This design was run with modified .lib files in place of the original ASAP7 PDK's. Gate delays, capacitances and power were changed (see the excerpt below), so these are not the results of the original ASAP7. The PDK's .lef, .gds and wire RC files are unchanged.

$ cat config.mk
export PLATFORM = asap7
export DESIGN_NAME = fetch_ctrl_flat
export DESIGN_NICKNAME = d
export VERILOG_FILES = /design/src/rtl/cpu_pkg.sv /design/src/rtl/fetch_ctrl_if.sv /design/src/rtl/fetch_queue.sv /design/src/rtl/fetch_ctrl.sv /design/src/flat_wrapper.sv
export SDC_FILE = /design/constraint.sdc
export NUM_CORES = 1
export LEC_CHECK = 0
export BUFFER_PORTS_ARGS = -buffer_cell BUFx2_ASAP7_75t_R
export CORE_MARGIN = 3
export CORE_UTILIZATION = 42
export CORNER = WC
export CTS_CLUSTER_DIAMETER = 10
export DETAILED_ROUTE_END_ITERATION = 10
export GPL_ROUTABILITY_DRIVEN = 0
export PLACE_DENSITY = 0.68
export SYNTH_ARGS = -nofsm -noshare
export SYNTH_HDL_FRONTEND = slang
export SYNTH_SLANG_ARGS = --single-unit
export WC_NLDM_LIB_FILES = /design/modified/asap7sc7p5t_AO_RVT_SS_nldm_211120.lib /design/modified/asap7sc7p5t_INVBUF_RVT_SS_nldm_220122.lib /design/modified/asap7sc7p5t_OA_RVT_SS_nldm_211120.lib /design/modified/asap7sc7p5t_SIMPLE_RVT_SS_nldm_211120.lib /design/modified/asap7sc7p5t_SEQ_RVT_SS_nldm_220123.lib
$ cat constraint.sdc
# times in ps, capacitances in fF
create_clock -name clk -period 430 [get_ports clk]
set_clock_uncertainty 10 [all_clocks]
set_input_delay 64.5 -clock clk [delete_from_list [all_inputs] [get_ports clk]]
set_output_delay 64.5 -clock clk [all_outputs]
set_load 2 [all_outputs]
$ cat src/rtl/cpu_pkg.sv
// Shared core types and constants used by the instruction fetch unit.
package cpu_pkg;
   localparam int XLEN   = 32;
   localparam int INST_W = 32;
   localparam logic [XLEN-1:0] RESET_PC = 32'h0000_0000;

   typedef enum logic [1:0] {
      FS_IDLE,
      FS_REQ,
      FS_WAIT
   } fetch_state_e;

   typedef struct packed {
      logic [XLEN-1:0]   pc;
      logic [INST_W-1:0] inst;
   } fq_entry_t;
endpackage

$ cat src/rtl/fetch_ctrl_if.sv
// Fetch unit bus: imem request/response, decode-side queue head, execute redirect.
interface fetch_ctrl_if;
   import cpu_pkg::*;

   logic              imem_req_valid;
   logic [XLEN-1:0]   imem_req_addr;
   logic              imem_req_ready;
   logic              imem_rsp_valid;
   logic [INST_W-1:0] imem_rsp_data;
   logic              inst_valid;
   logic [INST_W-1:0] inst_data;
   logic [XLEN-1:0]   inst_pc;
   logic              inst_ready;
   logic              redirect_valid;
   logic [XLEN-1:0]   redirect_pc;

   modport master (
      output imem_req_valid, imem_req_addr,
      input  imem_req_ready, imem_rsp_valid, imem_rsp_data,
      output inst_valid, inst_data, inst_pc,
      input  inst_ready, redirect_valid, redirect_pc
   );

   modport slave (
      input  imem_req_valid, imem_req_addr,
      output imem_req_ready, imem_rsp_valid, imem_rsp_data,
      input  inst_valid, inst_data, inst_pc,
      output inst_ready, redirect_valid, redirect_pc
   );
endinterface

$ cat src/rtl/fetch_queue.sv
// Two-entry instruction FIFO of {pc, inst}; head always sits in entry 0.
module fetch_queue
   import cpu_pkg::*;
(
   input  logic      clk,
   input  logic      reset,
   input  logic      push_i,
   input  fq_entry_t push_entry_i,
   input  logic      pop_i,
   input  logic      flush_i,
   output logic [1:0] count_o,
   output fq_entry_t head_o
);

   fq_entry_t  ent_q [2];
   logic [1:0] count_q;
   logic       pop_eff;
   logic       push_eff;
   logic [1:0] wr_idx;

   assign pop_eff  = pop_i && (count_q != 2'd0);
   assign wr_idx   = count_q - {1'b0, pop_eff};
   assign push_eff = push_i && (wr_idx != 2'd2);

   always_ff @(posedge clk) begin
      if (reset) begin
         count_q  <= 2'd0;
         ent_q[0] <= '0;
         ent_q[1] <= '0;
      end else if (flush_i) begin
         count_q <= 2'd0;
      end else begin
         // Shift on pop; a same-cycle push lands after the shift.
         if (pop_eff) ent_q[0] <= ent_q[1];
         if (push_eff) ent_q[wr_idx[0]] <= push_entry_i;
         count_q <= count_q + {1'b0, push_eff} - {1'b0, pop_eff};
      end
   end

   assign count_o = count_q;
   assign head_o  = ent_q[0];

endmodule

$ cat src/rtl/fetch_ctrl.sv
// Fetch sequencer: owns the pc, issues one imem request at a time, queues words for decode.
//   state   | meaning
//   FS_IDLE | no request in flight; waits for queue space (or a stale response after reset)
//   FS_REQ  | imem_req_valid high at pc, waiting for imem_req_ready
//   FS_WAIT | one request outstanding, waiting for imem_rsp_valid
module fetch_ctrl
   import cpu_pkg::*;
#(
   parameter logic [XLEN-1:0] RESET_PC  = cpu_pkg::RESET_PC,
   parameter int              BUF_DEPTH = 2
) (
   input logic           clk,
   input logic           reset,
   fetch_ctrl_if.master  bus
);

   fetch_state_e    state_q;
   logic            req_valid_q;
   logic            drop_q;
   logic [XLEN-1:0] pc_q;
   logic [XLEN-1:0] fa_q;

   logic [1:0]      count;
   fq_entry_t       head;
   fq_entry_t       rsp_entry;
   logic            req_fire;
   logic            pop;
   logic            push;
   logic [2:0]      count_d;
   logic            space;
   logic            drop_keep;
   logic            drop_rst;
   logic [XLEN-1:0] redir_tgt;

   assign req_fire  = req_valid_q && bus.imem_req_ready;
   assign pop       = (count != 2'd0) && bus.inst_ready;
   assign push      = (state_q == FS_WAIT) && bus.imem_rsp_valid && !drop_q && !bus.redirect_valid;
   assign count_d   = {1'b0, count} + {2'b0, push} - {2'b0, pop};
   assign space     = count_d < 3'(BUF_DEPTH);
   // A request is still owed a response if one is pending and not arriving now, or one is accepted now.
   assign drop_keep = ((state_q == FS_WAIT || drop_q) && !bus.imem_rsp_valid) || req_fire;
   assign drop_rst  = ((state_q == FS_WAIT) && !bus.imem_rsp_valid) || req_fire;
   assign redir_tgt = bus.redirect_pc & ~32'h3;
   assign rsp_entry = '{pc: fa_q, inst: bus.imem_rsp_data};

   always_ff @(posedge clk) begin
      if (reset) begin
         state_q     <= FS_IDLE;
         req_valid_q <= 1'b0;
         pc_q        <= RESET_PC;
         fa_q        <= RESET_PC;
         drop_q      <= drop_rst;
      end else if (bus.redirect_valid) begin
         pc_q        <= redir_tgt;
         drop_q      <= drop_keep;
         state_q     <= drop_keep ? FS_WAIT : FS_REQ;
         req_valid_q <= !drop_keep;
      end else begin
         case (state_q)
            FS_IDLE: begin
               if (drop_q) begin
                  // Stale response from before reset must drain before the next request.
                  if (bus.imem_rsp_valid) begin
                     drop_q      <= 1'b0;
                     state_q     <= space ? FS_REQ : FS_IDLE;
                     req_valid_q <= space;
                  end else begin
                     state_q <= FS_WAIT;
                  end
               end else if (space) begin
                  state_q     <= FS_REQ;
                  req_valid_q <= 1'b1;
               end
            end
            FS_REQ: begin
               if (bus.imem_req_ready) begin
                  state_q     <= FS_WAIT;
                  req_valid_q <= 1'b0;
                  fa_q        <= pc_q;
                  pc_q        <= pc_q + 32'd4;
               end
            end
            FS_WAIT: begin
               if (bus.imem_rsp_valid) begin
                  drop_q      <= 1'b0;
                  state_q     <= space ? FS_REQ : FS_IDLE;
                  req_valid_q <= space;
               end
            end
            default: begin
               state_q     <= FS_IDLE;
               req_valid_q <= 1'b0;
            end
         endcase
      end
   end

   fetch_queue u_queue (
      .clk          (clk),
      .reset        (reset),
      .push_i       (push),
      .push_entry_i (rsp_entry),
      .pop_i        (pop),
      .flush_i      (bus.redirect_valid),
      .count_o      (count),
      .head_o       (head)
   );

   assign bus.imem_req_valid = req_valid_q;
   assign bus.imem_req_addr  = pc_q;
   assign bus.inst_valid     = (count != 2'd0);
   assign bus.inst_data      = head.inst;
   assign bus.inst_pc        = head.pc;

endmodule

$ cat src/flat_wrapper.sv
// flat-port wrapper written by rule: the top's interface ports become plain ports
module fetch_ctrl_flat import cpu_pkg::*;
#(
   parameter logic [XLEN-1:0] RESET_PC  = cpu_pkg::RESET_PC,
   parameter int              BUF_DEPTH = 2
)
  (clk, reset, bus_imem_req_valid, bus_imem_req_addr, bus_imem_req_ready, bus_imem_rsp_valid, bus_imem_rsp_data, bus_inst_valid, bus_inst_data, bus_inst_pc, bus_inst_ready, bus_redirect_valid, bus_redirect_pc);
  fetch_ctrl_if bus_i ();
  input logic clk;
  input logic reset;
  output wire logic [$bits(bus_i.imem_req_valid)-1:0] bus_imem_req_valid;
  output wire logic [$bits(bus_i.imem_req_addr)-1:0] bus_imem_req_addr;
  input wire logic [$bits(bus_i.imem_req_ready)-1:0] bus_imem_req_ready;
  input wire logic [$bits(bus_i.imem_rsp_valid)-1:0] bus_imem_rsp_valid;
  input wire logic [$bits(bus_i.imem_rsp_data)-1:0] bus_imem_rsp_data;
  output wire logic [$bits(bus_i.inst_valid)-1:0] bus_inst_valid;
  output wire logic [$bits(bus_i.inst_data)-1:0] bus_inst_data;
  output wire logic [$bits(bus_i.inst_pc)-1:0] bus_inst_pc;
  input wire logic [$bits(bus_i.inst_ready)-1:0] bus_inst_ready;
  input wire logic [$bits(bus_i.redirect_valid)-1:0] bus_redirect_valid;
  input wire logic [$bits(bus_i.redirect_pc)-1:0] bus_redirect_pc;
  assign bus_imem_req_valid = bus_i.imem_req_valid;
  assign bus_imem_req_addr = bus_i.imem_req_addr;
  assign bus_i.imem_req_ready = bus_imem_req_ready;
  assign bus_i.imem_rsp_valid = bus_imem_rsp_valid;
  assign bus_i.imem_rsp_data = bus_imem_rsp_data;
  assign bus_inst_valid = bus_i.inst_valid;
  assign bus_inst_data = bus_i.inst_data;
  assign bus_inst_pc = bus_i.inst_pc;
  assign bus_i.inst_ready = bus_inst_ready;
  assign bus_i.redirect_valid = bus_redirect_valid;
  assign bus_i.redirect_pc = bus_redirect_pc;
  fetch_ctrl #(.RESET_PC(RESET_PC), .BUF_DEPTH(BUF_DEPTH)) u_core (.clk(clk), .reset(reset), .bus(bus_i));
endmodule
$ cat asap7_excerpts/config.mk
# Excerpt of asap7/config.mk
# A value set with ?= is a default, which the design's own settings replace.
export DONT_USE_CELLS          = *x1p*_ASAP7* *xp*_ASAP7*
export DONT_USE_CELLS          += SDF* ICG*
export PLACE_DENSITY ?= 0.60
export MIN_ROUTING_LAYER       ?= M2
export MIN_CLK_ROUTING_LAYER   ?= M4
export MAX_ROUTING_LAYER       ?= M7
$ cat asap7_excerpts/tech.lef
# Excerpt of asap7/lef/asap7_tech_1x_201209.lef
LAYER M1
  TYPE ROUTING ;
  DIRECTION VERTICAL ;
  PITCH 0.036 ;
  WIDTH 0.018 ;
END M1
LAYER M2
  TYPE ROUTING ;
  DIRECTION HORIZONTAL ;
  WIDTH 0.018 ;
  PITCH 0.045 0.036 ;
END M2
LAYER M3
  TYPE ROUTING ;
  DIRECTION VERTICAL ;
  PITCH 0.036 ;
  WIDTH 0.018 ;
END M3
LAYER M4
  TYPE ROUTING ;
  DIRECTION HORIZONTAL ;
  PITCH 0.048 ;
  WIDTH 0.024 ;
END M4
LAYER M5
  TYPE ROUTING ;
  DIRECTION VERTICAL ;
  PITCH 0.048 ;
  WIDTH 0.024 ;
END M5
LAYER M6
  TYPE ROUTING ;
  DIRECTION HORIZONTAL ;
  PITCH 0.064 ;
  WIDTH 0.032 ;
END M6
LAYER M7
  TYPE ROUTING ;
  DIRECTION VERTICAL ;
  PITCH 0.064 ;
  WIDTH 0.032 ;
  TYPE ROUTING ;
  DIRECTION VERTICAL ;
END M7
# Excerpt of asap7/lef/asap7sc7p5t_28_R_1x_220121a.lef
SITE asap7sc7p5t
  CLASS CORE ;
  SIZE 0.054 BY 0.270 ;
END asap7sc7p5t
$ cat asap7_excerpts/setRC.tcl
# Excerpt of asap7/setRC.tcl
# Resistance in kohm and capacitance in fF, per um of wire. Final timing uses extracted values instead.
set_layer_rc -layer M2 -resistance 4.62311E-02 -capacitance 1.84542E-01
set_layer_rc -layer M3 -resistance 3.63251E-02 -capacitance 1.53955E-01
set_layer_rc -layer M4 -resistance 2.03083E-02 -capacitance 1.89434E-01
set_layer_rc -layer M5 -resistance 1.93005E-02 -capacitance 1.71593E-01
set_layer_rc -layer M6 -resistance 1.18619E-02 -capacitance 1.76146E-01
set_layer_rc -layer M7 -resistance 1.25311E-02 -capacitance 1.47030E-01
set_wire_rc -signal -resistance 3.23151E-02 -capacitance 1.73323E-01
set_wire_rc -clock -resistance 5.13971E-02 -capacitance 1.44549E-01
$ cat asap7_excerpts/modified/cells.lib
/* modified .lib: these are not the original PDK's values */
/* Excerpt of the modified library that the flow read. It holds, for a selection of cell families,
   the type with the most total area after synthesis of the first run. Some cells of the worst setup
   path after synthesis of the first run are included. Delay tables are given for some arcs of that
   path, cut to the rows and columns near its slews and loads. Of an arc's conditions, only those
   that set its delay on the path are kept. The other tables are samples, cut to their first index
   points. Units and nominal conditions, the same in each file, are given once. Everything else is
   left out. */
/* /design/modified/asap7sc7p5t_AO_RVT_SS_nldm_211120.lib (modified) */
library (asap7sc7p5t_AO_RVT_SS_nldm_211120) {
  delay_model : table_lookup;
  capacitive_load_unit (1,ff);
  leakage_power_unit : "1pW";
  time_unit : "1ps";
  voltage_unit : "1V";
  nom_voltage : 0.63;
  lu_table_template (delay_template_7x7_x1) {
    variable_1 : input_net_transition;
    variable_2 : total_output_net_capacitance;
  }
  power_lut_template (power_template_7x7_x1) {
    variable_1 : input_transition_time;
    variable_2 : total_output_net_capacitance;
  }
  cell (AO211x2_ASAP7_75t_R) {
    area : 0.23328;
    pin (Y) {
      direction : output;
      function : "(A1 * A2) + (B) + (C)";
      timing () {
        related_pin : "C";
        timing_sense : positive_unate;
        timing_type : combinational;
        when : "(A1 * !A2 * !B)";
        cell_rise (delay_template_7x7_x1) {
          index_1 ("10, 20, 40");
          index_2 ("1.44, 2.88");
          values ( \
            "21.7131, 25.5871", \
            "24.164, 28.0256", \
            "29.0562, 32.913" \
          );
        }
      }
    }
    pin (A1) {
      direction : input;
      capacitance : 0.970076;
    }
    pin (A2) {
      direction : input;
      capacitance : 0.913075;
    }
    pin (B) {
      direction : input;
      capacitance : 0.883202;
    }
    pin (C) {
      direction : input;
      capacitance : 0.928888;
    }
  }
  cell (AO222x2_ASAP7_75t_R) {
    area : 0.17496;
    leakage_power () {
      value : 3356.46;
    }
    pin (Y) {
      direction : output;
      function : "(A1 * A2) + (B1 * B2) + (C1 * C2)";
      internal_power () {
        related_pin : "C2";
        when : "(!A1 * !A2 * !B1 * !B2 * C1)";
        rise_power (power_template_7x7_x1) {
          index_1 ("5, 10");
          index_2 ("1.44, 2.88, 5.76");
          values ( \
            "0.146117, 0.151206, 0.157028", \
            "0.14498, 0.150161, 0.155972" \
          );
        }
      }
    }
    pin (A1) {
      direction : input;
      capacitance : 0.581754;
    }
    pin (A2) {
      direction : input;
      capacitance : 0.547448;
    }
    pin (B1) {
      direction : input;
      capacitance : 0.578221;
    }
    pin (B2) {
      direction : input;
      capacitance : 0.529278;
    }
    pin (C1) {
      direction : input;
      capacitance : 0.629564;
    }
    pin (C2) {
      direction : input;
      capacitance : 0.57969;
    }
  }
}
/* /design/modified/asap7sc7p5t_INVBUF_RVT_SS_nldm_220122.lib (modified) */
library (asap7sc7p5t_INVBUF_RVT_SS_nldm_211120) {
  lu_table_template (delay_template_7x7_x1) {
    variable_1 : input_net_transition;
    variable_2 : total_output_net_capacitance;
  }
  cell (BUFx12f_ASAP7_75t_R) {
    area : 0.26244;
    pin (Y) {
      direction : output;
      function : "A";
      timing () {
        related_pin : "A";
        timing_sense : positive_unate;
        timing_type : combinational;
        cell_fall (delay_template_7x7_x1) {
          index_1 ("10, 20, 40");
          index_2 ("5.76, 11.52");
          values ( \
            "16.5741, 18.8299", \
            "18.8885, 21.1511", \
            "23.3384, 25.6528" \
          );
        }
      }
    }
    pin (A) {
      direction : input;
      capacitance : 2.04524;
    }
  }
  cell (BUFx2_ASAP7_75t_R) {
    area : 0.0729;
    leakage_power () {
      value : 1659.59;
    }
    pin (Y) {
      direction : output;
      function : "A";
    }
    pin (A) {
      direction : input;
      capacitance : 0.47611;
    }
  }
  cell (BUFx6f_ASAP7_75t_R) {
    area : 0.1458;
    pin (Y) {
      direction : output;
      function : "A";
      timing () {
        related_pin : "A";
        timing_sense : positive_unate;
        timing_type : combinational;
        cell_fall (delay_template_7x7_x1) {
          index_1 ("10, 20");
          index_2 ("5.76, 11.52, 23.04");
          values ( \
            "18.618, 22.2474, 28.7505", \
            "20.9251, 24.5948, 31.0916" \
          );
        }
      }
    }
    pin (A) {
      direction : input;
      capacitance : 1.05209;
    }
  }
  cell (INVx1_ASAP7_75t_R) {
    area : 0.04374;
    leakage_power () {
      value : 466.724;
    }
    pin (Y) {
      direction : output;
      function : "!A";
      timing () {
        related_pin : "A";
        timing_sense : negative_unate;
        timing_type : combinational;
        cell_rise (delay_template_7x7_x1) {
          index_1 ("5, 10");
          index_2 ("0.72, 1.44, 2.88");
          values ( \
            "6.7565, 9.94384, 16.2375", \
            "7.95974, 11.1691, 17.4699" \
          );
        }
      }
    }
    pin (A) {
      direction : input;
      capacitance : 0.630855;
    }
  }
}
/* /design/modified/asap7sc7p5t_OA_RVT_SS_nldm_211120.lib (modified) */
library (asap7sc7p5t_OA_RVT_SS_nldm_211120) {
  lu_table_template (delay_template_7x7_x1) {
    variable_1 : input_net_transition;
    variable_2 : total_output_net_capacitance;
  }
  power_lut_template (power_template_7x7_x1) {
    variable_1 : input_transition_time;
    variable_2 : total_output_net_capacitance;
  }
  cell (OA211x2_ASAP7_75t_R) {
    area : 0.11664;
    leakage_power () {
      value : 1571.3;
    }
    pin (Y) {
      direction : output;
      function : "(A1 * B * C) + (A2 * B * C)";
      timing () {
        related_pin : "A1";
        timing_sense : positive_unate;
        timing_type : combinational;
        cell_rise (delay_template_7x7_x1) {
          index_1 ("5, 10");
          index_2 ("1.44, 2.88, 5.76");
          values ( \
            "26.8621, 31.4945, 39.2487", \
            "27.8472, 32.4682, 40.2319" \
          );
        }
      }
      internal_power () {
        related_pin : "C";
        when : "(!A1 * A2 * B)";
        rise_power (power_template_7x7_x1) {
          index_1 ("5, 10");
          index_2 ("1.44, 2.88, 5.76");
          values ( \
            "0.237937, 0.244172, 0.253037", \
            "0.236818, 0.243071, 0.252019" \
          );
        }
      }
    }
    pin (A1) {
      direction : input;
      capacitance : 0.543022;
    }
    pin (A2) {
      direction : input;
      capacitance : 0.577684;
    }
    pin (B) {
      direction : input;
      capacitance : 0.43793;
    }
    pin (C) {
      direction : input;
      capacitance : 0.450187;
    }
  }
}
/* /design/modified/asap7sc7p5t_SIMPLE_RVT_SS_nldm_211120.lib (modified) */
library (asap7sc7p5t_SIMPLE_RVT_SS_nldm_211120) {
  lu_table_template (delay_template_7x7_x1) {
    variable_1 : input_net_transition;
    variable_2 : total_output_net_capacitance;
  }
  cell (AND3x1_ASAP7_75t_R) {
    area : 0.08748;
    leakage_power () {
      value : 1281.63;
    }
    pin (Y) {
      direction : output;
      function : "(A * B * C)";
      timing () {
        related_pin : "A";
        timing_sense : positive_unate;
        timing_type : combinational;
        cell_rise (delay_template_7x7_x1) {
          index_1 ("5, 10, 20");
          index_2 ("0.72, 1.44");
          values ( \
            "21.6832, 25.6277", \
            "22.5017, 26.4229", \
            "24.3778, 28.3106" \
          );
        }
      }
    }
    pin (A) {
      direction : input;
      capacitance : 0.619995;
    }
    pin (B) {
      direction : input;
      capacitance : 0.57758;
    }
    pin (C) {
      direction : input;
      capacitance : 0.576688;
    }
  }
  cell (NAND2x1_ASAP7_75t_R) {
    area : 0.08748;
    leakage_power () {
      value : 1172.88;
    }
    pin (Y) {
      direction : output;
      function : "(!A) + (!B)";
      timing () {
        related_pin : "A";
        timing_sense : negative_unate;
        timing_type : combinational;
        cell_rise (delay_template_7x7_x1) {
          index_1 ("5, 10");
          index_2 ("0.72, 1.44, 2.88");
          values ( \
            "13.4356, 17.6959, 26.0369", \
            "14.9114, 19.2082, 27.5839" \
          );
        }
      }
    }
    pin (A) {
      direction : input;
      capacitance : 1.23936;
    }
    pin (B) {
      direction : input;
      capacitance : 1.23875;
    }
  }
  cell (NOR2x1_ASAP7_75t_R) {
    area : 0.08748;
    leakage_power () {
      value : 1176.7;
    }
    pin (Y) {
      direction : output;
      function : "(!A * !B)";
      timing () {
        related_pin : "A";
        timing_sense : negative_unate;
        timing_type : combinational;
        cell_rise (delay_template_7x7_x1) {
          index_1 ("20, 40, 80");
          index_2 ("0.72, 1.44");
          values ( \
            "19.1383, 24.0467", \
            "23.1875, 29.0248", \
            "27.9304, 35.3374" \
          );
        }
      }
    }
    pin (A) {
      direction : input;
      capacitance : 1.10004;
    }
    pin (B) {
      direction : input;
      capacitance : 1.11812;
    }
  }
  cell (OR3x1_ASAP7_75t_R) {
    area : 0.08748;
    leakage_power () {
      value : 925.34;
    }
    pin (Y) {
      direction : output;
      function : "(A) + (B) + (C)";
    }
    pin (A) {
      direction : input;
      capacitance : 0.757867;
    }
    pin (B) {
      direction : input;
      capacitance : 0.705046;
    }
    pin (C) {
      direction : input;
      capacitance : 0.705765;
    }
  }
  cell (OR4x1_ASAP7_75t_R) {
    area : 0.10206;
    pin (Y) {
      direction : output;
      function : "(A) + (B) + (C) + (D)";
      timing () {
        related_pin : "B";
        timing_sense : positive_unate;
        timing_type : combinational;
        cell_fall (delay_template_7x7_x1) {
          index_1 ("10, 20, 40");
          index_2 ("0.72, 1.44, 2.88, 5.76");
          values ( \
            "40.3004, 44.9762, 52.443, 64.8176", \
            "41.6221, 46.302, 53.7676, 66.1383", \
            "44.5823, 49.2532, 56.7367, 69.1238" \
          );
        }
      }
    }
    pin (A) {
      direction : input;
      capacitance : 0.764503;
    }
    pin (B) {
      direction : input;
      capacitance : 0.703634;
    }
    pin (C) {
      direction : input;
      capacitance : 0.698077;
    }
    pin (D) {
      direction : input;
      capacitance : 0.724425;
    }
  }
  cell (TIELOx1_ASAP7_75t_R) {
    area : 0.04374;
    leakage_power () {
      value : 1.8412;
    }
    pin (L) {
      direction : output;
      function : "0";
    }
  }
  cell (XNOR2x2_ASAP7_75t_R) {
    area : 0.16038;
    leakage_power () {
      value : 2951.96;
    }
    pin (Y) {
      direction : output;
      function : "(A * B) + (!A * !B)";
      timing () {
        related_pin : "A";
        timing_sense : positive_unate;
        timing_type : combinational;
        when : "B";
        cell_rise (delay_template_7x7_x1) {
          index_1 ("5, 10");
          index_2 ("1.44, 2.88");
          values ( \
            "22.5581, 26.7212", \
            "23.4943, 27.6589" \
          );
        }
      }
    }
    pin (A) {
      direction : input;
      capacitance : 1.11872;
    }
    pin (B) {
      direction : input;
      capacitance : 1.0649;
    }
  }
}
/* /design/modified/asap7sc7p5t_SEQ_RVT_SS_nldm_220123.lib (modified) */
library (asap7sc7p5t_SEQ_RVT_SS_nldm_220123) {
  lu_table_template (delay_template_7x7) {
    variable_1 : input_net_transition;
    variable_2 : total_output_net_capacitance;
  }
  power_lut_template (passive_power_template_7x1) {
    variable_1 : input_transition_time;
  }
  cell (DFFHQNx1_ASAP7_75t_R) {
    area : 0.2916;
    leakage_power () {
      value : 1983.39;
    }
    pin (QN) {
      direction : output;
      function : "IQN";
      timing () {
        related_pin : "CLK";
        timing_sense : non_unate;
        timing_type : rising_edge;
        cell_fall (delay_template_7x7) {
          index_1 ("5, 10");
          index_2 ("2.88, 5.76");
          values ( \
            "65.0372, 78.7457", \
            "66.3488, 80.0611" \
          );
        }
      }
    }
    pin (CLK) {
      direction : input;
      capacitance : 0.415373;
      internal_power () {
        when : "(!D * !QN)";
        fall_power (passive_power_template_7x1) {
          index_1 ("5, 10");
          values ( \
            "0.577667, 0.574975" \
          );
        }
      }
    }
    pin (D) {
      direction : input;
      capacitance : 0.487995;
    }
    ff (IQN,IQNN) {
      clocked_on : "CLK";
      next_state : "!D";
    }
  }
}
# results with the modified .lib
### Word-level counts from Yosys, hierarchy flattened

Memories as Yosys holds them, arrays and structs flattened.
Index checks and enable logic that the tools add are counted.

| operators by class | value |
|---|---|
| add/sub/neg operators | 6 |
| magnitude comparators | 1 |
| equality and inequality tests | 7 |
| muxes and demuxes | 38 |
| bitwise logic cells | 2 |
| reduce and logical (&&, ||, !) cells | 29 |

Operators with widths:

| operator | number |
|---|---|
| 64-bit 2-to-1 mux | 2 |
| 32-bit 2-to-1 mux | 3 |
| 64-bit OR reduction | 1 |
| 32-bit by 3-bit adder with 32-bit output, second input constant | 1 |
| 1-bit 2-to-1 mux | 23 |
| 2-bit 2-to-1 mux | 7 |
| 1-bit logical AND | 9 |
| 2-bit AND reduction | 4 |
| 3-bit != test, second input constant | 2 |
| 2-bit case mux with 3 select lines | 1 |
| 3-bit AND reduction | 2 |
| 2-bit nonzero test | 3 |
| 1-bit zero test | 4 |
| 4-bit by 2-bit != test with 1-bit output, second input constant | 1 |
| 4-bit != test, second input constant | 1 |
| 4-bit nonzero test | 1 |
| 2-bit by 1-bit subtractor with 2-bit output | 2 |
| 2-bit by 1-bit adder with 3-bit output | 1 |
| 1-bit logical OR | 3 |
| 3-bit by 2-bit < comparator with 1-bit output, second input constant | 1 |
| 1-bit case mux with 3 select lines | 1 |
| 3-bit by 1-bit subtractor with 3-bit output | 1 |
| 2-bit by 1-bit adder with 2-bit output | 1 |
| 2-bit by 1-bit equality test with 1-bit output, second input constant | 1 |
| 7 further kinds | 7 |

| word-level totals | value |
|---|---|
| bits in registers | 70 |
| RAM bits | 128 |
| bits of input ports | 70 |
| output and inout bits | 98 |
| word-level logic and storage cells | 91 |
| memories kept | 1 |

Memory list:

| name | words | width | read ports | clocked after Yosys merged registers in | wr ports | RTL line | RTL |
|---|---|---|---|---|---|---|---|
| u_core.u_queue.ent_q | 2 | 64 | 2 | 0 | 2 | fetch_queue.sv:15 | `fq_entry_t ent_q [2];` |

### Logic depth before layout (Yosys ltp)

Gate-level depths: netlist of the first run.

| logic depth | value |
|---|---|
| word-level depth | 12 |
| depth in mapped cells | 8 |
| depth with buffers taken out | 5 |

### By module

From an unflattened synthesis of the first run, not the netlist that was laid out.

| second synthesis, totals | value |
|---|---|
| cells, all modules | 1110 |
| area total of the unflattened synthesis | 139.268 um2 |

By module, submodules not included:

| module | instances | cells an instance | area each (um2) | seq. area each (um2) |
|---|---|---|---|---|
| fetch_queue | 1 | 664 | 86.255 | 37.908 |
| fetch_ctrl | 1 | 446 | 53.013 | 18.662 |

### Worst setup path before layout of the first run

Ideal clock, no wire load.

| timing path | value |
|---|---|
| path type | register -> register |
| from | register u_core.pc_q[5] (netlist: u_core.bus.imem_req_addr[5]) |
| to | register u_core.pc_q[30] (netlist: u_core.bus.imem_req_addr[30]) |
| setup time | 19.7 ps |
| data arrival time | 323.9 ps |
| data required time | 400.3 ps |
| setup slack | 76.4 ps |
| cell stages (with the launch flop) | 8 |
| path buffers | 2 |
| period minus slack after synthesis | 353.6 ps |
| path through | DFFHQNx1 OR5x2 OR4x1 BUFx6f BUFx12f OR4x1 NOR2x1 AO211x2 |

| between the ends | value |
|---|---|
| longest elaborated chain between the ends | 4 |

RTL lines:

| what | RTL line | RTL |
|---|---|---|
| start: declaration | fetch_ctrl.sv:20 | `logic [XLEN-1:0] pc_q;` |
| start signal: assignment | fetch_ctrl.sv:54 | `pc_q <= redir_tgt;` |
| start signal: assignment | fetch_ctrl.sv:80 | `pc_q <= pc_q + 32'd4;` |
| 32-bit by 3-bit adder with 32-bit output | fetch_ctrl.sv:80 |  |
| 32-bit 2-to-1 mux | fetch_ctrl.sv:76 | `if (bus.imem_req_ready) begin` |
| 32-bit 2-to-1 mux | fetch_ctrl.sv:59 | `case (state_q)` |
| 32-bit 2-to-1 mux | fetch_ctrl.sv:53 | `end else if (bus.redirect_valid) begin` |

Every way passes these cells. The select of a mux whose other input is x is not followed.
A chain may end at the register's enable or synchronous reset.

### Worst setup path after layout of the first run

| timing path | value |
|---|---|
| from | register u_core.pc_q[5] (netlist: u_core.bus.imem_req_addr[5]) |
| to | register u_core.pc_q[24] (netlist: u_core.bus.imem_req_addr[24]) |

Same word-level chain as after synthesis.

### Use of the excerpt's cells after synthesis of the first run

Cells by type:

| library cell | number | area of all instances (um2) |
|---|---|---|
| DFFHQNx1 | 190 | 55.404 |
| OA211x2 | 104 | 12.131 |
| AO222x2 | 62 | 10.848 |
| INVx1 | 197 | 8.617 |
| OR3x1 | 94 | 8.223 |
| BUFx2 | 78 | 5.686 |
| AND3x1 | 20 | 1.750 |
| NAND2x1 | 17 | 1.487 |
| NOR2x1 | 15 | 1.312 |
| XNOR2x2 | 8 | 1.283 |
| OR4x1 | 8 | 0.816 |
| BUFx6f | 2 | 0.292 |
| BUFx12f | 1 | 0.262 |
| AO211x2 | 1 | 0.233 |
| TIELOx1 | 1 | 0.044 |
| types not in the excerpt (21) | 141 | 14.697 |
| total | 939 | 123.084 |

### Cell delays on the worst setup path before layout of the first run

Ideal clock, no wire load.

| launch | value |
|---|---|
| path type | register -> register |
| clock arrival at the launching flip-flop | 0.0 ps |

Arc by arc:

| library cell | arc | transitions | input transition (ps) | fanout | load capacitance (fF) | cell delay (ps) |
|---|---|---|---|---|---|---|
| DFFHQNx1 | CLK -> QN | rise -> fall | 0.0 | 4 | 3.22 | 65.4 |
| OR5x2 | D -> Y | fall -> fall | 41.9 | 6 | 4.15 | 78.4 |
| OR4x1 | B -> Y | fall -> fall | 35.6 | 1 | 1.05 | 46.1 |
| BUFx6f | A -> Y | fall -> fall | 19.2 | 9 | 8.34 | 22.4 |
| BUFx12f | A -> Y | fall -> fall | 13.8 | 10 | 9.51 | 18.9 |
| OR4x1 | B -> Y | fall -> fall | 10.5 | 2 | 2.07 | 48.3 |
| NOR2x1 | A -> Y | fall -> rise | 26.9 | 1 | 0.93 | 22.0 |
| AO211x2 | C -> Y | rise -> rise | 23.3 | 1 | 0.49 | 22.4 |

| end of the path | value |
|---|---|
| data arrival time | 323.9 ps |
| data required time | 400.3 ps |
| setup slack | 76.4 ps |

# results with the modified .lib
==> impl_metrics.csv, run 1 <==
group,metric,value,unit
timing,rsz0062_at_grt,"false",
finish,antenna_cells,0,
clocking,numCtsBuffers,17,
global_route,grt_pass1_vias,7897,
finish,drive_gt1_share,43.9,%
detailed_routing,wire_per_inst,2.62,um
synth,syn_area_per_cell,0.131,sq um
detailed_routing,wirelength,3140,um
timing,fin_crit_sh,86.9,%
worst_setup_path,max_stage_delay,83,ps
placed_design,placed_area,135,sq um
detailed_routing,drcViolationCount,0,
worst_setup_path,cp.required,478,ps
worst_setup_path,crit_arrival,422,ps
synth,synth_top_area_share,45.0,%
detailed_routing,wl_m4,450,um
global_route,grt_max_degree,87,
synth,synth_area,123,sq um
synth,synth_common_cells,"INVx1, DFFHQNx1, OA211x2, OR3x1, BUFx2",
finish,area_growth_syn_to_layout,15.6,%
synth,synth-seq-area-share,45.0,%
synth,synth.distinct_cells,36,
clocking,cts_tree,"built",
detailed_routing,drt-initial-drc-count,288,
floorplan,dieArea,534,sq um
worst_setup_path,start_kind,"flip-flop",
floorplan,num_rows,62,
clocking,clkTransAtPathRegs,17,ps
detailed_routing,avgViaCountPerCell,7.60,
clocking,clock_path_buffers,2,
synth,dominantRegCellSynth,"DFFHQNx1",
worst_setup_path,rrSetupSlack,56,ps
finish,final_area,142,sq um
detailed_routing,wirelength_m2,1240,um
floorplan,io_pins,168,
timing,max-slew-margin-rel,59.5,%
placed_design,place.port_buffers,161,
timing,fmax,2680,MHz
worst_setup_path,critPathTopFamily,"simple AND/OR/NAND/NOR gates",
clocking,htreeDepth,4,
timing,worst_pin_slew,130,ps
worst_setup_path,crit_buf_inv,1,
clocking,cts_setup_buffers,0,
floorplan,die_w,23.1,um
clocking,cts_sinks,190,
detailed_routing,postRouteAntennaNets,0,
synth,ys_ff_latch,190,
worst_hold_path,hold_class,"in2reg",
worst_setup_path,cpMaxStageDelayCell,"OR5x2",
synth,synthCells,939,
synth,synth.most_common_cell,"INVx1",
timing,final_max_slew_viol_count,0,
worst_setup_path,path_max_fanout,18,
worst_setup_path,path_cells,"OR5x2, OR4x1, BUFx3, OR4x2, OA211x2, AOI211x1",
synth,yosys.area.top_type,"DFFHQNx1",
worst_setup_path,cp-end-kind,"flip-flop",
timing,finalSetupViolations,0,
clocking,cts-root-buf,"BUFx4",
synth,synthTopCellsByArea,"DFFHQNx1, OA211x2, AO222x2, INVx1, OR3x1",
timing,fin_crit,374,ps
global_route,track_usage,6.86,%
power,vdd_ir_drop_max,5230,uV
power,powerDensity,9250,mW/mm^2
global_route,grt-ovfl-total,0,
finish,final_nets,1133,
detailed_routing,wl_m3,1320,um
timing,hold_viol_final,0,
detailed_routing,vias,9123,
timing,finalSetupTns,0,ps
job,cap_viol_max_count,0,
run_status,outcome,"complete, no violations",
power,p_leak,1.51,uW
floorplan,chipHeight,23.1,um
global_route,grt_first_pass_wirelength,4640,um
synth,synth_warnings,1,
floorplan,start_util,43.1,%
clocking,clk_latency,77,ps
clocking,postCtsResizedCells,0,
floorplan,core,286,sq um
worst_setup_path,crit_type,"reg2reg",
placed_design,hpwl,2230,um
synth,async_flop_share,0,%
detailed_routing,firstDrtPassIters,4,
[flip-flops by register name, indices dropped and copies added, names as in the netlist]
name / cells
u_core.u_queue.ent_q: 124
u_core.bus.imem_req_addr: 30
u_core.fa_q: 30
u_core.state_q: 2
u_core.u_queue.count_o: 2
u_core.bus.imem_req_valid: 1
u_core.drop_q: 1
[metrics by stage]
stage / utilization, % / hold slack, ps / setup WS [ps] / cells / power [uW]
2_1_floorplan: - / 57.8 / 76.4 / 942 / 686
3_3_place_gp: 47.1 / 61.8 / 60.1 / 1166 / 717
3_5_place_dp: 47.1 / 61.4 / 58.7 / 1166 / 718
4_1_cts: 49.8 / 0.985 / 58.4 / 1199 / 1320
5_1_grt: 49.8 / 2.52 / 47.2 / 1200 / 1340
6_report: 49.8 / 8.40 / 56.2 / 1200 / 1320
[what timing repair did]
| item | CTS | global route |
|---|---|---|
| endpoints found under the setup margin | 0 | 0 |
| hold buffers | 1 | 1 |
| hold endpoints to repair | 1 | 1 |
[layer usage]
| layer | share of wire (%) | GRT usage (%) |
|---|---|---|
| M2 | 40 | 16.2 |
| M3 | 42 | 11.7 |
| M4 | 14 | 3.79 |
| M5 | 4.1 | 1.99 |
| M6 | 0 | 0 |
| M7 | 0 | 0 |
[power by group]
part / switching [uW] / total, uW / internal, uW
combinational: 60.2 / 138 / 76.4
sequential: 10.3 / 566 / 556
clock: 152 / 613 / 461
total: 223 / 1320 / 1090
[cell type report]
cell class,count,area (sq um)
Clock buffer,25,6.50
Clock inverter,7,1.05
Fill cell,1501,143
Inverter,197,8.65
Multi-Input combinational cell,463,52.2
Sequential cell,190,55.4
Tap cell,124,3.62
Tie cell,4,0.175
Timing Repair Buffer,190,14.8
[tightest hold or removal path: stages]
cell	delay, ps
BUFx2	16
OAI21x1	15
AOI211x1	11
[kinds of logic (layout without fill, tap and decap cells)]
group	after synthesis	after routing	synth area share (%)
compound gates	234	234	24.9
xor+xnor	10	10	1.33
buf+inv	285	419	12.6
flops	190	190	45.0
other cells	1	4	0.0355
simple gates	219	219	16.2
[placed cells by master, fill, tap and decap left out, types with 2 or more instances in the layout]
cell and n:
OA211x2 104, OR3x1 94, OR5x1 3, AND4x1 3
OA21x2 16, AND3x1 20, AOI21x1 3, BUFx2 164
AO21x1 17, OR2x2 38, AOI211x1 3, OR5x2 5
DFFHQNx1 190, BUFx10 16, INVx1 196, AO221x1 2
OR4x1 8, NAND2x1 17, OAI21x1 13, BUFx6f 9
INVx4 4, XNOR2x1 2, XNOR2x2 8, BUFx24 7
AND2x2 8, BUFx3 18, AO32x1 9, OR4x2 5
TIELOx1 4, NOR2x1 15, AO222x2 62, AND5x1 2
CKINVDCx5p33 2
[final timing paths]
check / from / end / depth (start not counted)
worst max-delay path: u_core.bus.imem_req_addr[5] / u_core.bus.imem_req_addr[24] / 6
worst min-delay path: bus_redirect_pc[24] / u_core.bus.imem_req_addr[24] / 3
worst max register to register: u_core.bus.imem_req_addr[5] / u_core.bus.imem_req_addr[24] / 6
worst min register to register: u_core.u_queue.ent_q[1][44] / u_core.u_queue.ent_q[0][44] / 2
No activity file was read; power rests on OpenSTA's default activity.
==> inputs of run 2 (changes only) <==
Settings changed: GPL_TIMING_DRIVEN set to 0.
# results with the modified .lib
==> impl_metrics.csv, run 2 (synthesis gave the netlist of run 1 again) <==
group,metric,value,unit
run_status,outcome,"complete, no violations",
worst_setup_path,rrSetupSlack,54,ps
clocking,cts_tree,"built",
worst_setup_path,r2r-start,"u_core.bus.imem_req_addr[5]",
worst_setup_path,cp-startpoint,"u_core.bus.imem_req_addr[5]",
timing,fin_ws,54.0,ps
finish,finish.utilization,50.5,%
worst_hold_path,hold_path_end,"u_core.bus.imem_req_addr[24]",
detailed_routing,avgViaCountPerCell,7.52,
detailed_routing,wirelength,3290,um
worst_setup_path,ff2ff_path_depth,7,
finish,final_nets,1190,
global_route,grt_first_pass_wirelength,4840,um
floorplan,dieArea,534,sq um
timing,fmax,2660,MHz
floorplan,start_util,43.1,%
floorplan,die_w,23.1,um
timing,finalSetupViolations,0,
finish,largest_reg_flops,124,
power,p_leak,1.52,uW
global_route,grt-ovfl-total,0,
timing,hold_viol_final,0,
power,powerDensity,7980,mW/mm^2
timing,worst_pin_slew,144,ps
finish,antenna_cells,0,
floorplan,chipHeight,23.1,um
worst_setup_path,cp-end-kind,"flip-flop",
timing,final_max_slew_viol_count,0,
clocking,cts_sinks,190,
clocking,cts-root-buf,"BUFx4",
finish,fillers,1527,
global_route,grt_max_degree,19,
worst_setup_path,rr_endpoint,"u_core.bus.imem_req_addr[30]",
finish,drive_gt1_share,46.6,%
detailed_routing,wire_per_inst,2.62,um
placed_design,place.port_buffers,157,
timing,fin_crit,376,ps
worst_setup_path,cp.required,481,ps
worst_setup_path,start_kind,"flip-flop",
global_route,grt_pass1_vias,8172,
clocking,cts_setup_buffers,0,
timing,max-slew-margin-rel,55.1,%
timing,finalSetupTns,0,ps
job,cap_viol_max_count,0,
detailed_routing,drcViolationCount,0,
timing,fin_crit_sh,87.4,%
floorplan,io_pins,168,
clocking,clkTransAtPathRegs,19,ps
worst_hold_path,hold_path_depth,3,
clocking,clk_latency,77,ps
floorplan,num_rows,62,
detailed_routing,firstDrtPassIters,4,
worst_hold_path,min_from,"bus_redirect_pc[24]",
floorplan,core,286,sq um
worst_hold_path,hold_class,"in2reg",
global_route,track_usage,7.18,%
detailed_routing,vias,9452,
worst_setup_path,crit_arrival,427,ps
placed_design,dp_slack,51.0,ps
clocking,htreeDepth,4,
finish,final_common_cell,"BUFx2",
finish,largest_register,"u_core.u_queue.ent_q",
timing,rsz0062_at_grt,"false",
detailed_routing,drt-initial-drc-count,265,
worst_setup_path,path_max_fanout,10,
finish,area_growth_syn_to_layout,17.2,%
detailed_routing,postRouteAntennaNets,0,
placed_design,hpwl,2530,um
clocking,numCtsBuffers,17,
power,vdd_ir_drop_max,3050,uV
worst_setup_path,crit_type,"reg2reg",
clocking,clock_path_buffers,2,
finish,final_cell_mix,"BUFx2, INVx1, DFFHQNx1",
## run 2: cell types whose count changed in the layout (fill, tap and decap cells not counted), sizes merged
cell / change
INV: +5
BUF: +51
CKINVDC: +1
## run 2: per-stage QoR
| stage | cell area (sq um) | total power [uW] | std cells | hold slack, ps |
|---|---|---|---|---|
| floorplan | 123 | 686 | 942 | 57.8 |
| global placement | 138 | 726 | 1223 | 61.3 |
| detailed placement | 138 | 726 | 1223 | 60.7 |
| CTS | 144 | 1160 | 1256 | 0.488 |
| global route | 144 | 1170 | 1257 | 0.816 |
| finish | 144 | 1150 | 1257 | 2.79 |
## run 2: worst max-delay path by stage
stage          cells past startpoint                      endpoint  slack [ps]
6_report                           7  u_core.bus.imem_req_addr[30]          54
3_5_place_dp                       7    u_core.u_queue.ent_q[0][3]          51
4_1_cts                            7    u_core.u_queue.ent_q[0][0]          57
5_1_grt                            7    u_core.u_queue.ent_q[0][0]          46
2_1_floorplan                      7  u_core.bus.imem_req_addr[30]          76
3_3_place_gp                       7    u_core.u_queue.ent_q[0][3]          52
## run 2: where the power goes
part | leakage (uW) | switching [uW] | total (uW) | internal [uW]
combinational | 1.12 | 65.2 | 149 | 82.6
clock | 0.0860 | 159 | 439 | 280
sequential | 0.308 | 7.80 | 563 | 555
total | 1.52 | 232 | 1150 | 917
## run 2: metal layers
layer,GRT usage (%),vias to the layer above,wire length [um]
M1,-,3628,-
M2,16.6,5080,1300
M3,12.9,642,1400
M4,3.92,100,470
M5,1.75,2,117
M6,0,0,0
M7,0,-,0
## run 2: area by class of cell
cell class / instances / area [sq um] / share of cell area (%)
plain buffers: 88 / 6.85 / 4.75
clock buffers: 19 / 3.92 / 2.72
clock inverters: 13 / 1.88 / 1.30
inverters: 197 / 8.62 / 5.97
multi-input cells: 463 / 52.2 / 36.2
flip-flops and latches: 190 / 55.4 / 38.4
well taps: 124 / 3.62 / 2.51
tie cells: 4 / 0.175 / 0.121
repair buffers: 159 / 11.6 / 8.04
## run 2: worst max-delay path, stage by stage, from the launching register on
cell and delay, ps:
DFFHQNx1 73, OR5x2 83, OR4x1 50, BUFx6f 24
BUFx12f 20, OR4x1 51, NOR2x1 23, AO211x2 23
## run 2: repair_timing
action,4_1_cts,5_1_grt
gates resized for setup,0,0
endpoints found under the hold margin,1,1
hold buffers,1,1
